$ cat src/rtl/pair_triple_stim_gen.sv
// ============================================================================
// Module: pair_triple_stim_gen
//
// Purpose
//   On-chip stimulus driver and checker for a 3-input 2-of-3 majority
//   ("pair/triple") detector. It drives every one of the 8 input patterns
//   onto in0/in1/in2 and holds each one for HOLD_CYCLES cycles. On the last
//   cycle of each pattern it samples the detector output and compares it
//   with the majority of the driven pattern. It repeats the sweep
//   NUM_PASSES times. It then reports a saturating mismatch count and the
//   first failing pattern.
//
// Parameters
//   NUM_PASSES   full 8-pattern sweeps per run (>= 1)
//   HOLD_CYCLES  cycles each pattern is held before it is sampled (>= 1)
//   ERR_W        width of the saturating mismatch counter
//
// Ports
//   clk            in   1      clock, rising edge
//   reset          in   1      asynchronous, active-low reset
//   start          in   1      run request, honoured only in IDLE or DONE
//   in0,in1,in2    out  1      pattern driven to the detector (in0 = MSB)
//   dut_out        in   1      detector output, combinational from in*
//   busy           out  1      run in progress
//   done           out  1      run complete, held until the next start
//   err_count      out  ERR_W  mismatch count, saturating
//   first_err_vld  out  1      at least one mismatch seen this run
//   first_err_pat  out  3      {in0,in1,in2} of the first mismatch
//
// Configuration macro
//   PAIR_TRIPLE_STIM_GRAY_EN  when defined, the patterns are swept in Gray
//                             order (000,001,011,010,110,111,101,100).
//                             Otherwise they are swept in binary order.
// ============================================================================
module pair_triple_stim_gen #(
    parameter int NUM_PASSES  = 1,
    parameter int HOLD_CYCLES = 1,
    parameter int ERR_W       = 4
) (
    input  logic             clk,
    input  logic             reset,
    input  logic             start,
    output logic             in0,
    output logic             in1,
    output logic             in2,
    input  logic             dut_out,
    output logic             busy,
    output logic             done,
    output logic [ERR_W-1:0] err_count,
    output logic             first_err_vld,
    output logic [2:0]       first_err_pat
);

    // Counter widths. Each counter is at least one bit wide, so that a
    // degenerate parameter value of 1 still gives legal vectors.
    localparam int PASS_W = (NUM_PASSES  > 1) ? $clog2(NUM_PASSES)  : 1;
    localparam int HOLD_W = (HOLD_CYCLES > 1) ? $clog2(HOLD_CYCLES) : 1;

    localparam logic [PASS_W-1:0] LAST_PASS = PASS_W'(NUM_PASSES - 1);
    localparam logic [HOLD_W-1:0] LAST_HOLD = HOLD_W'(HOLD_CYCLES - 1);
    localparam logic [ERR_W-1:0]  ERR_MAX   = {ERR_W{1'b1}};

    typedef enum logic [1:0] {
        IDLE  = 2'd0,
        DRIVE = 2'd1,
        DONE  = 2'd2
    } state_t;

    state_t            state;
    logic [2:0]        idx;
    logic [PASS_W-1:0] pass_cnt;
    logic [HOLD_W-1:0] hold_cnt;
    logic [2:0]        pat;

    logic              exp_bit;
    logic              sample;
    logic              mismatch;

    // Maps the sweep index to the pattern that is driven. In Gray mode,
    // exactly one detector input toggles between consecutive patterns.
    function automatic logic [2:0] pattern_of(input logic [2:0] i);
`ifdef PAIR_TRIPLE_STIM_GRAY_EN
        return i ^ (i >> 1);
`else
        return i;
`endif
    endfunction

    // The pattern register drives the detector directly. Because of this,
    // in* can change only on clock edges and cannot glitch.
    assign in0 = pat[2];
    assign in1 = pat[1];
    assign in2 = pat[0];

    // Reference majority of the pattern currently held. The detector output
    // is compared with this value only on the last hold cycle of a pattern.
    assign exp_bit  = (pat[2] & pat[1]) | (pat[2] & pat[0]) | (pat[1] & pat[0]);
    assign sample   = (hold_cnt == LAST_HOLD);
    assign mismatch = (dut_out != exp_bit);

    // Single sequencing FSM. IDLE and DONE behave the same way on start:
    // both clear the previous result and begin a new sweep from pattern 0.
    // In DRIVE, start is ignored. The sweep advances one pattern per
    // HOLD_CYCLES cycles. It checks the detector on the edge that leaves
    // each pattern and finishes on the last sample of the final pass.
    always_ff @(posedge clk or negedge reset) begin
        if (!reset) begin
            state         <= IDLE;
            idx           <= 3'd0;
            pass_cnt      <= '0;
            hold_cnt      <= '0;
            pat           <= 3'd0;
            busy          <= 1'b0;
            done          <= 1'b0;
            err_count     <= '0;
            first_err_vld <= 1'b0;
            first_err_pat <= 3'd0;
        end else begin
            case (state)
                IDLE, DONE: begin
                    if (start) begin
                        state         <= DRIVE;
                        busy          <= 1'b1;
                        done          <= 1'b0;
                        err_count     <= '0;
                        first_err_vld <= 1'b0;
                        first_err_pat <= 3'd0;
                        idx           <= 3'd0;
                        pass_cnt      <= '0;
                        hold_cnt      <= '0;
                        pat           <= pattern_of(3'd0);
                    end
                end

                DRIVE: begin
                    if (sample) begin
                        if (mismatch) begin
                            if (err_count != ERR_MAX) begin
                                err_count <= err_count + 1'b1;
                            end
                            if (!first_err_vld) begin
                                first_err_vld <= 1'b1;
                                first_err_pat <= pat;
                            end
                        end
                        hold_cnt <= '0;
                        if (idx == 3'd7) begin
                            idx <= 3'd0;
                            if (pass_cnt == LAST_PASS) begin
                                state <= DONE;
                                busy  <= 1'b0;
                                done  <= 1'b1;
                                pat   <= 3'd0;
                            end else begin
                                pass_cnt <= pass_cnt + 1'b1;
                                pat      <= pattern_of(3'd0);
                            end
                        end else begin
                            idx <= idx + 3'd1;
                            pat <= pattern_of(idx + 3'd1);
                        end
                    end else begin
                        hold_cnt <= hold_cnt + 1'b1;
                    end
                end

                default: begin
                    state <= IDLE;
                    busy  <= 1'b0;
                    done  <= 1'b0;
                    pat   <= 3'd0;
                end
            endcase
        end
    end

endmodule

$ cat config.mk
export PLATFORM = asap7
export DESIGN_NAME = pair_triple_stim_gen
export DESIGN_NICKNAME = d
export VERILOG_FILES = /design/src/rtl/pair_triple_stim_gen.sv
export SDC_FILE = /design/constraint.sdc
export NUM_CORES = 1
export LEC_CHECK = 0
export BUFFER_PORTS_ARGS = -buffer_cell BUFx2_ASAP7_75t_R
export CAP_MARGIN = 20
export CORE_ASPECT_RATIO = 0.8
export CORE_UTILIZATION = 50
export CORNER = BC
export CTS_BUF_LIST = BUFx16f_ASAP7_75t_R
export CTS_CLUSTER_DIAMETER = 10
export CTS_CLUSTER_SIZE = 8
export DETAILED_ROUTE_END_ITERATION = 10
export HOLD_SLACK_MARGIN = 6.0
export PLACE_DENSITY_LB_ADDON = 0.08
export SLEW_MARGIN = 25
export SYNTH_ARGS = -nofsm -noshare
export SYNTH_HDL_FRONTEND = slang
export SYNTH_SLANG_ARGS = --single-unit
$ cat constraint.sdc
# times in ps, capacitances in fF
create_clock -name clk -period 210 [get_ports clk]
set_input_delay 42 -clock clk [delete_from_list [all_inputs] [get_ports clk]]
set_output_delay 42 -clock clk [all_outputs]
set_load 1 [all_outputs]
Yosys cells after proc, flatten, opt, wreduce, memory -nomap -nowiden
Index checks and enable logic that the tools add are counted.
- output and inout bits: 13
- bits in registers: 20
- reductions and logical operators: 11
- bitwise operators: 5
- multiplexer cells: 38
- add/subtract/negate cells: 4
- equal/unequal tests: 12
- operator list (cell ; count):
    $mux W3 ; 6
    $pmux W3 S2 ; 3
    $mux W4 ; 4
    $mux W1 ; 14
    $ne A2 B2 Y1 const B ; 7
    $reduce_and A4 Y1 ; 3
    $pmux W1 S2 ; 5
    $reduce_and A5 Y1 ; 2
    $mux W2 ; 4
    $pmux W4 S2 ; 1
    $add A4 B1 Y4 const B ; 1
    $ne A4 B4 Y1 const B ; 1
    $pmux W2 S2 ; 1
    $reduce_and A2 Y1 ; 2
    $add A3 B1 Y3 const B ; 1
    $and A1 B1 Y1 ; 3
    $eq A3 B3 Y1 const B ; 1
    $reduce_and A3 Y1 ; 1
    $add A1 B1 Y1 const B ; 2
    $eq A2 B1 Y1 const B ; 1
    $eq A2 B2 Y1 const B ; 1
    $logic_not A2 Y1 ; 1
    $or A1 B1 Y1 ; 2
    $reduce_bool A2 Y1 ; 1
    2 further kinds ; 2

Depth between registers and ports, before layout
Gate-level depths: netlist (run 1).
- depth in word-level cells: 7
- depth in mapped cells: 6

Worst setup path before layout (run 1)
Ideal clock, no wire load.
- path type: register to register
- start: register pat[0]
- end: register first_err_pat[0]
- arrival: 138.5 ps
- path buffers: 0
- clock period less this slack: 153.2 ps
- data required time: 195.4 ps
- path slack: 56.8 ps
- cell stages (with the launch flop): 5
- setup time: 14.6 ps
- path through: DFFASRHQNx1 -> MAJx2 -> XNOR2x2 -> AND3x1 -> AO21x2
- longest elaborated chain between the ends: 6
- elaborated cells on any way between the ends: 11
- RTL lines (what ; line ; text):
    start: declaration ; 73 ; logic [2:0] pat;
    start signal: assignment ; 131 ; pat <= pattern_of(3'd0);
    start signal: assignment ; 156 ; pat <= pattern_of(3'd0);
    start signal: assignment ; 160 ; pat <= pattern_of(idx + 3'd1);
    $and A1 B1 Y1 ; 97 ; assign exp_bit = (pat[2] & pat[1]) | (pat[2] & pat[0]) | (pat[1] & pat[0]);
    $or A1 B1 Y1 (2 in a row) ; 97 ;
    $ne A1 B1 Y1 ; 99 ; assign mismatch = (dut_out != exp_bit);
    $ne A2 B2 Y1 (no source line) ; n/a ;
    $reduce_and A5 Y1 (no source line) ; n/a ;
    end signal: assignment ; 143 ; first_err_pat <= pat;
    end: declaration ; 51 ; output logic [2:0] first_err_pat
Parallel ways exist; a longest one is shown, timed or not. The select of a mux whose other input is x is not followed.
A chain may end at the register's enable or synchronous reset.

Worst setup path in the final report (run 1)
- start: register done
- end: output port done
- RTL lines (what ; line ; text):
    start: declaration ; 48 ; output logic done,
    start signal: assignment ; 114 ; done <= 1'b0;
    start signal: assignment ; 124 ; done <= 1'b0;
    start signal: assignment ; 152 ; done <= 1'b1;
No word-level cell between the ends.

==> results of run 1 <==
==> through the flow <==
stage	hold slack, ps	area, um2
detailed placement	41.27	15.70
global placement	40.84	15.70
finish	19.84	16.66
global route	20.22	16.66
CTS	20.58	16.66
floorplan	25.10	14.06
==> layout make-up <==
cell class / count / area [um2]
fill: 137 / 8.063
tap: 32 / 0.9331
inverter: 17 / 0.8165
sequential: 16 / 6.065
multi-input combinational: 53 / 6.022
clock buffer: 3 / 0.9623
tie: 16 / 0.6998
timing repair buffer: 16 / 1.166
==> cell families after synthesis <==
kind of cell               count (synthesis)  synth area share
AOI/OAI and AO/OA                         24            0.2296
and+or+nand+nor                           25            0.1741
xor gates and xnor gates                   3           0.03591
other                                      1          0.003264
DFF                                       16            0.4527
adders and majority gates                  1          0.009793
buffers and inverters                     21           0.09467
==> layer usage <==
| layer | wire length (um) | part of all wire | global-route usage |
|---|---|---|---|
| M7 | 0 | 0 | 0 |
| M6 | 0 | 0 | 0 |
| M5 | 7 | 0.032 | 0.01828 |
| M4 | 20 | 0.090 | 0.02958 |
| M3 | 111 | 0.50 | 0.1188 |
| M2 | 83 | 0.37 | 0.1221 |
==> flip-flops by register name, summed over array words and instances, names as in the netlist <==
register	flops
err_count	4
busy	1
done	1
first_err_vld	1
first_err_pat	3
pat	3
idx	3
==> worst reg2reg max path, delay by kind of cell (launching register included) <==
family,cells,stage delay (ps)
flip-flops,1,66
AND/OR/NAND/NOR,2,57
AO/OA/AOI/OAI,1,18
buffers and inverters,1,17
==> synthesized netlist by cell type <==
master        n
AND2x2        1
AND2x4        1
AND3x1        4
AND4x1        2
AO21x1        5
AO21x2        3
AO31x2        2
AO32x1        3
AOI211x1      2
AOI21x1       2
BUFx2         1
BUFx3         1
BUFx6f        2
DFFASRHQNx1  16
INVx1        16
INVx6         1
MAJx2         1
NAND2x1       2
NOR2x1        4
OA211x2       1
OAI21x1       2
OAI22x1       4
OR2x2         2
OR3x1         5
OR3x2         2
OR4x1         2
TIEHIx1       1
XNOR2x2       2
XOR2x2        1
==> power breakdown <==
| part | total [W] | switching, W | internal (W) | leakage [nW] |
|---|---|---|---|---|
| clock network | 0.000175 | 0.0000450 | 0.000130 | 0.978 |
| logic | 0.000392 | 0.000182 | 0.000210 | 5.15 |
| registers | 0.000273 | 0.0000810 | 0.000192 | 1.83 |
| total | 0.000840 | 0.000308 | 0.000532 | 7.96 |
==> worst paths after layout <==
| kind | startpoint | endpoint | cells after the start |
|---|---|---|---|
| max | done$_DFFE_PN0P_ | done | 2 |
| min | reset | err_count[3]$_DFFE_PN0P_ | 1 |
| max reg2reg | busy$_DFFE_PN0P_ | first_err_pat[2]$_DFFE_PN0P_ | 4 |
| min reg2reg | err_count[3]$_DFFE_PN0P_ | err_count[3]$_DFFE_PN0P_ | 1 |
| max in group asynchronous | reset | first_err_pat[2]$_DFFE_PN0P_ | 1 |
| min in group clk | start | done$_DFFE_PN0P_ | 3 |
==> out/summary.md, run 1 <==
## Yosys
- DFFASRHQNx1 — largest area contributor in the synthesized netlist
- 0.4527 — sequential cell area fraction in the yosys report
- 0.4527 — top cell type's share of synthesized area
- 29 — number of unique standard cell types used by synthesis
- 16 — flop and latch count out of synthesis
- 1 — total of warnings raised by yosys
- 0.1472 um2 — mean area per synthesized cell
- DFFASRHQNx1 45%, INVx1 5.2%, OAI22x1 4.4% — top post-synthesis cells by area
- 91 — instance count of the mapped netlist
- 13.40 um2 — cell area after technology mapping

## Placement
- 0.4863 — routability congestion estimate from global placement
- 16 — count of input and output buffers
- 150 — number of placed cells counting well taps
- 167.6 um — detailed-placement wirelength estimate
- 42.47 ps — Post-Place Worst Slack

## Critical path
- 2 — count of buffering cells on the critical path with inverters included
- 168 ps — required time of the critical path
- flip-flops — category of cells accounting for the largest share of critical-path delay
- 38 ps — reg-to-reg setup timing slack
- 8 — top fanout value on the critical path
- INVx1, BUFx2 — chain of cells forming the critical path
- register to output port — worst setup path category
- output port — Crit. End Element
- register — crit start category
- 134 ps — arrival time at the worst endpoint
- 63 ps — largest stage delay on the critical path
- DFFASRHQNx1 — crit path max-delay cell type

## Clock tree
- 1 — H-tree depth reported by CTS
- 0 — post_cts resized
- 3 — Inserted Clock Buffers
- 16 — TritonCTS Sinks
- 2 — Clock Path Buffers
- 27 ps — clock latency of the later-clocked register in the worst-skew pair
- BUFx16f — master cell of the clock root buffer
- done — TritonCTS clock tree
- 0 — number of hold buffers added after cts
- 7 ps — Clock Pin Slew Worst Setup and Hold Paths
- 0 — number of buffers inserted by post-CTS setup repair

## STA
- 66.63 ps — Least-Margin Pin Slew
- 0 — hold violation total from the final report
- 0.8383 — final worst path period share
- false — RSZ-0062 raised after global routing
- 0.7918 — worst slew slack as a fraction of its limit
- 0 ps — setup_tns
- 1.001 ps — Post-Route Skew
- 33.97 ps — post-route setup slack
- 0 — Pins Over Slew Limit
- 0 — Setup Viol. Count Final
- 5.681 GHz — achievable clock frequency
- 176.0 ps — final critical delay including setup and external delays

## Detailed routing
- 6.065 — per-cell via count in the routed design
- 2 — number of iterations in the first detailed-routing pass
- 0 — residual antenna-violating net count after detailed routing
- 0 — drt drc
- 1.451 um — average wire per standard cell
- 928 — overall via count from detail_route
- 222 um — Post-Route WL
- 49 — number of design-rule violations left by the first detailed-router iteration

## Die
- 51.63 um2 — die outline area
- 0.5419 — starting utilization of the core area
- 16 — Row Count
- 24.73 um2 — Placeable Area
- 17 — number of top-level design ports
- 6.630 um — die height
- 7.787 um — width of the chip

## Power
- 22.24 mV — IR Drop Worst-Case VDD
- 7.959 nW — LEAKAGE
- 0.0008398 W — total power after layout
- 50400 nW/um2 — Power Dens Cells

## Global routing
- 0.05874 — gr usage total
- 837 — via count of the first global-routing pass
- 0 — total overflow reported by the global router
- 374 um — global-route wire length before repair
- 17 — largest net degree at the start of global routing

## Final layout
- 24.37% — Layout Area Growth over Synthesis
- 0.6739 — final core utilization
- 16 x INVx1, 16 x DFFASRHQNx1, 16 x TIEHIx1, 16 x BUFx2 — highest-count cells in the layout ignoring fill and taps
- 153 — Final Instance Count excl. Fillers
- 0 — total inserted antenna cells
- 127 — net count reported at finish
- 0.2975 — fraction of final layout cells sized beyond drive strength 1

## Flow run
- 0 — reported max-cap violation count

## Min path
- input port to async pin — worst hold path type

## Run status
- finished, final reports clean — outcome

Power figures use the tool's default switching activity.
==> run 2: changes to the inputs <==
Clock period 210 ps to 148 ps, I/O delays scaled along.
==> run 2 against run 1 <==
Compared with the run above: non-clock buffer count rose by 18; count of clock-buffer cells in the layout did not move; flip-flop and latch count did not move; wire length rose by 23%; combinational power rose by 92%; total power rose by 63%; die area did not move; critical path type is now register to register; via count rose by 12%; the run now ends with negative setup slack unresolved; cell count rose by 13%; sequential share of layout area fell by 4.3 points; clock skew rose by 0.88 ps.
==> out/summary.md, run 2 (synthesis gave the netlist of run 1 again) <==
## Global routing
- 1039 — via count of the first global-routing pass, was 837
- 17 — largest net degree at the start of global routing, unchanged
- 0 — total overflow reported by the global router, unchanged
- 458 um — global-route wire length before repair, was 374 um
- 0.07182 — gr usage total, was 0.05874

## STA
- -12.96 ps — post-route setup slack, was 33.97 ps
- 0 — Pins Over Slew Limit, unchanged
- 1.878 ps — Post-Route Skew, was 1.001 ps
- true — RSZ-0062 raised after global routing, was false
- 6.723 ps — worst hold slack, was 19.84 ps
- 6.213 GHz — achievable clock frequency
- 0 — hold violation total from the final report, unchanged
- 9 — Setup Viol. Count Final, was 0
- 53.33 ps — Least-Margin Pin Slew, was 66.63 ps
- 0.8333 — worst slew slack as a fraction of its limit, was 0.7918
- 1.088 — final worst path period share
- 161.0 ps — final critical delay including setup and external delays

## Critical path
- 5 — top fanout value on the critical path, was 8
- register — crit start category, unchanged
- register — Crit. End Element, was output port
- flip-flops — category of cells accounting for the largest share of critical-path delay, unchanged
- 1 — count of buffering cells on the critical path with inverters included, was 2
- register to register — worst setup path category, was register to output port
- 161 ps — required time of the critical path, was 168 ps
- BUFx3, AND2x4, AO31x2, OA211x2, AOI21x1 — chain of cells forming the critical path, was INVx1, BUFx2
- 55 ps — largest stage delay on the critical path, was 63 ps
- DFFASRHQNx1 — crit path max-delay cell type, unchanged
- 174 ps — arrival time at the worst endpoint, was 134 ps

## Detailed routing
- 0 — drt drc, unchanged
- 0 — residual antenna-violating net count after detailed routing, unchanged
- 6.000 — per-cell via count in the routed design, was 6.065
- 11 — number of design-rule violations left by the first detailed-router iteration, was 49
- 2 — number of iterations in the first detailed-routing pass, unchanged
- 1.572 um — average wire per standard cell, was 1.451 um
- 272 um — Post-Route WL, was 222 um
- 1038 — overall via count from detail_route, was 928

## Final layout
- 0 — total inserted antenna cells, unchanged
- 0.7647 — final core utilization, was 0.6739
- 18.91 um2 — summed area of non-filler cells in the final layout, was 16.66 um2
- 4 — Largest register FFs, unchanged
- 41.13% — Layout Area Growth over Synthesis, was 24.37%
- 0.4113 — fraction of final layout cells sized beyond drive strength 1, was 0.2975
- 146 — net count reported at finish, was 127
- err_count — register bank with the most flops, unchanged
- 131 — layout filler cell count, was 137
- 16 x DFFASRHQNx1, 16 x TIEHIx1, 15 x INVx1, 15 x BUFx2, 15 x BUFx3 — highest-count cells in the layout ignoring fill and taps, was 16 x INVx1, 16 x DFFASRHQNx1, 16 x TIEHIx1, 16 x BUFx2

## Clock tree
- BUFx16f — master cell of the clock root buffer, unchanged
- 3 — Inserted Clock Buffers, unchanged
- 8 ps — Clock Pin Slew Worst Setup and Hold Paths, was 7 ps
- 29 ps — clock latency of the later-clocked register in the worst-skew pair, was 27 ps
- 0 — number of hold buffers added after cts, unchanged
- done — TritonCTS clock tree, unchanged
- 16 — TritonCTS Sinks, unchanged
- 1 — H-tree depth reported by CTS, unchanged
- 2 — Clock Path Buffers, unchanged

## Placement
- 187.7 um — detailed-placement wirelength estimate, was 167.6 um
- 0.4768 — routability congestion estimate from global placement, was 0.4863
- 16 — count of input and output buffers, unchanged
- -10.13 ps — Post-Place Worst Slack, was 42.47 ps
- 16.93 um2 — post-detailed-placement cell area, was 15.70 um2

## Die
- 51.63 um2 — die outline area, unchanged
- 17 — number of top-level design ports, unchanged
- 16 — Row Count, unchanged
- 0.5419 — starting utilization of the core area, unchanged
- 6.630 um — die height, unchanged
- 7.787 um — width of the chip, unchanged
- 24.73 um2 — Placeable Area, unchanged

## Power
- 0.0008734 W — internal power contribution, was 0.0005317 W
- 72310 nW/um2 — Power Dens Cells, was 50400 nW/um2
- 0.260 — Sequential Power Share, was 0.325
- 0.3612 — switching fraction of total power, was 0.3668
- 34.74 mV — IR Drop Worst-Case VDD, was 22.24 mV
- 0.189 — Clk network pwr share, was 0.209
- 10.33 nW — LEAKAGE, was 7.959 nW
- 0.551 — fraction of power consumed by combinational cells, was 0.467
- 0.0004939 W — Net Switching, was 0.0003081 W

## Run status
- negative setup slack — violated checks
- finished, violations left — outcome, was finished, final reports clean

## Min path
- input port to async pin — worst hold path type, unchanged

## Flow run
- 0 — reported max-cap violation count, unchanged

run 2: changes by cell type in the layout (fill, tap and decap cells not counted), sizes merged:
cell / previous run / this run
XNOR2: 2 / 3
INV: 17 / 18
BUF: 19 / 37
run 2: path summary, 6_finish.rpt:
path,startpoint,endpoint,slack [ps],cells after the start
setup / recovery,busy$_DFFE_PN0P_,err_count[0]$_DFFE_PN0P_,-13,5
hold / removal,reset,first_err_vld$_DFFE_PN0P_,7,1
setup reg to reg,busy$_DFFE_PN0P_,err_count[0]$_DFFE_PN0P_,-13,5
hold reg to reg,first_err_vld$_DFFE_PN0P_,first_err_vld$_DFFE_PN0P_,48,1
max in group asynchronous,reset,first_err_pat[2]$_DFFE_PN0P_,128,1
min in group clk,start,done$_DFFE_PN0P_,22,3
run 2: final cells by class:
class                      instances  area [um2]  area share
tap                               32      0.9331     0.04934
timing repair buffer              34       2.989      0.1581
multi-input combinational         54       6.371      0.3369
sequential                        16       6.065      0.3207
inverter                          17      0.8311     0.04395
clock buffer                       3      0.9623     0.05089
clock inverter                     1     0.05832    0.003084
tie                               16      0.6998     0.03701
run 2: repair_timing:
action | CTS | global route
endpoints found under the setup margin | 10 | 10
setup buffers | 4 | 0
gates cloned | 1 | 0
pin swaps | 4 | 3
resized for setup | 5 | 4
run 2: per-stage QoR:
| step | TNS, ps | power (W) | std cells |
|---|---|---|---|
| 6_report | -80.69 | 0.001367 | 173 |
| 4_1_cts | -53.17 | 0.001346 | 173 |
| 2_1_floorplan | -19.09 | 0.0008657 | 106 |
| 3_5_place_dp | -45.32 | 0.001030 | 164 |
| 5_1_grt | -96.32 | 0.001412 | 173 |
| 3_3_place_gp | -30.89 | 0.001023 | 164 |
run 2: power by group through the flow:
stage          clock network, W  logic [W]  registers [W]
2_1_floorplan                 0   0.000515       0.000351
3_3_place_gp                  0   0.000666       0.000357
3_5_place_dp                  0   0.000673       0.000357
4_1_cts                0.000260   0.000731       0.000355
5_1_grt                0.000266   0.000784       0.000361
6_report               0.000258   0.000754       0.000355
run 2: layer usage:
layer	up-vias	global-route usage	wire length [um]
M5	0	0.01567	7
M7	-	0	0
M1	393	-	-
M4	13	0.03615	21
M2	584	0.1474	105
M3	48	0.1517	137
M6	0	0	0
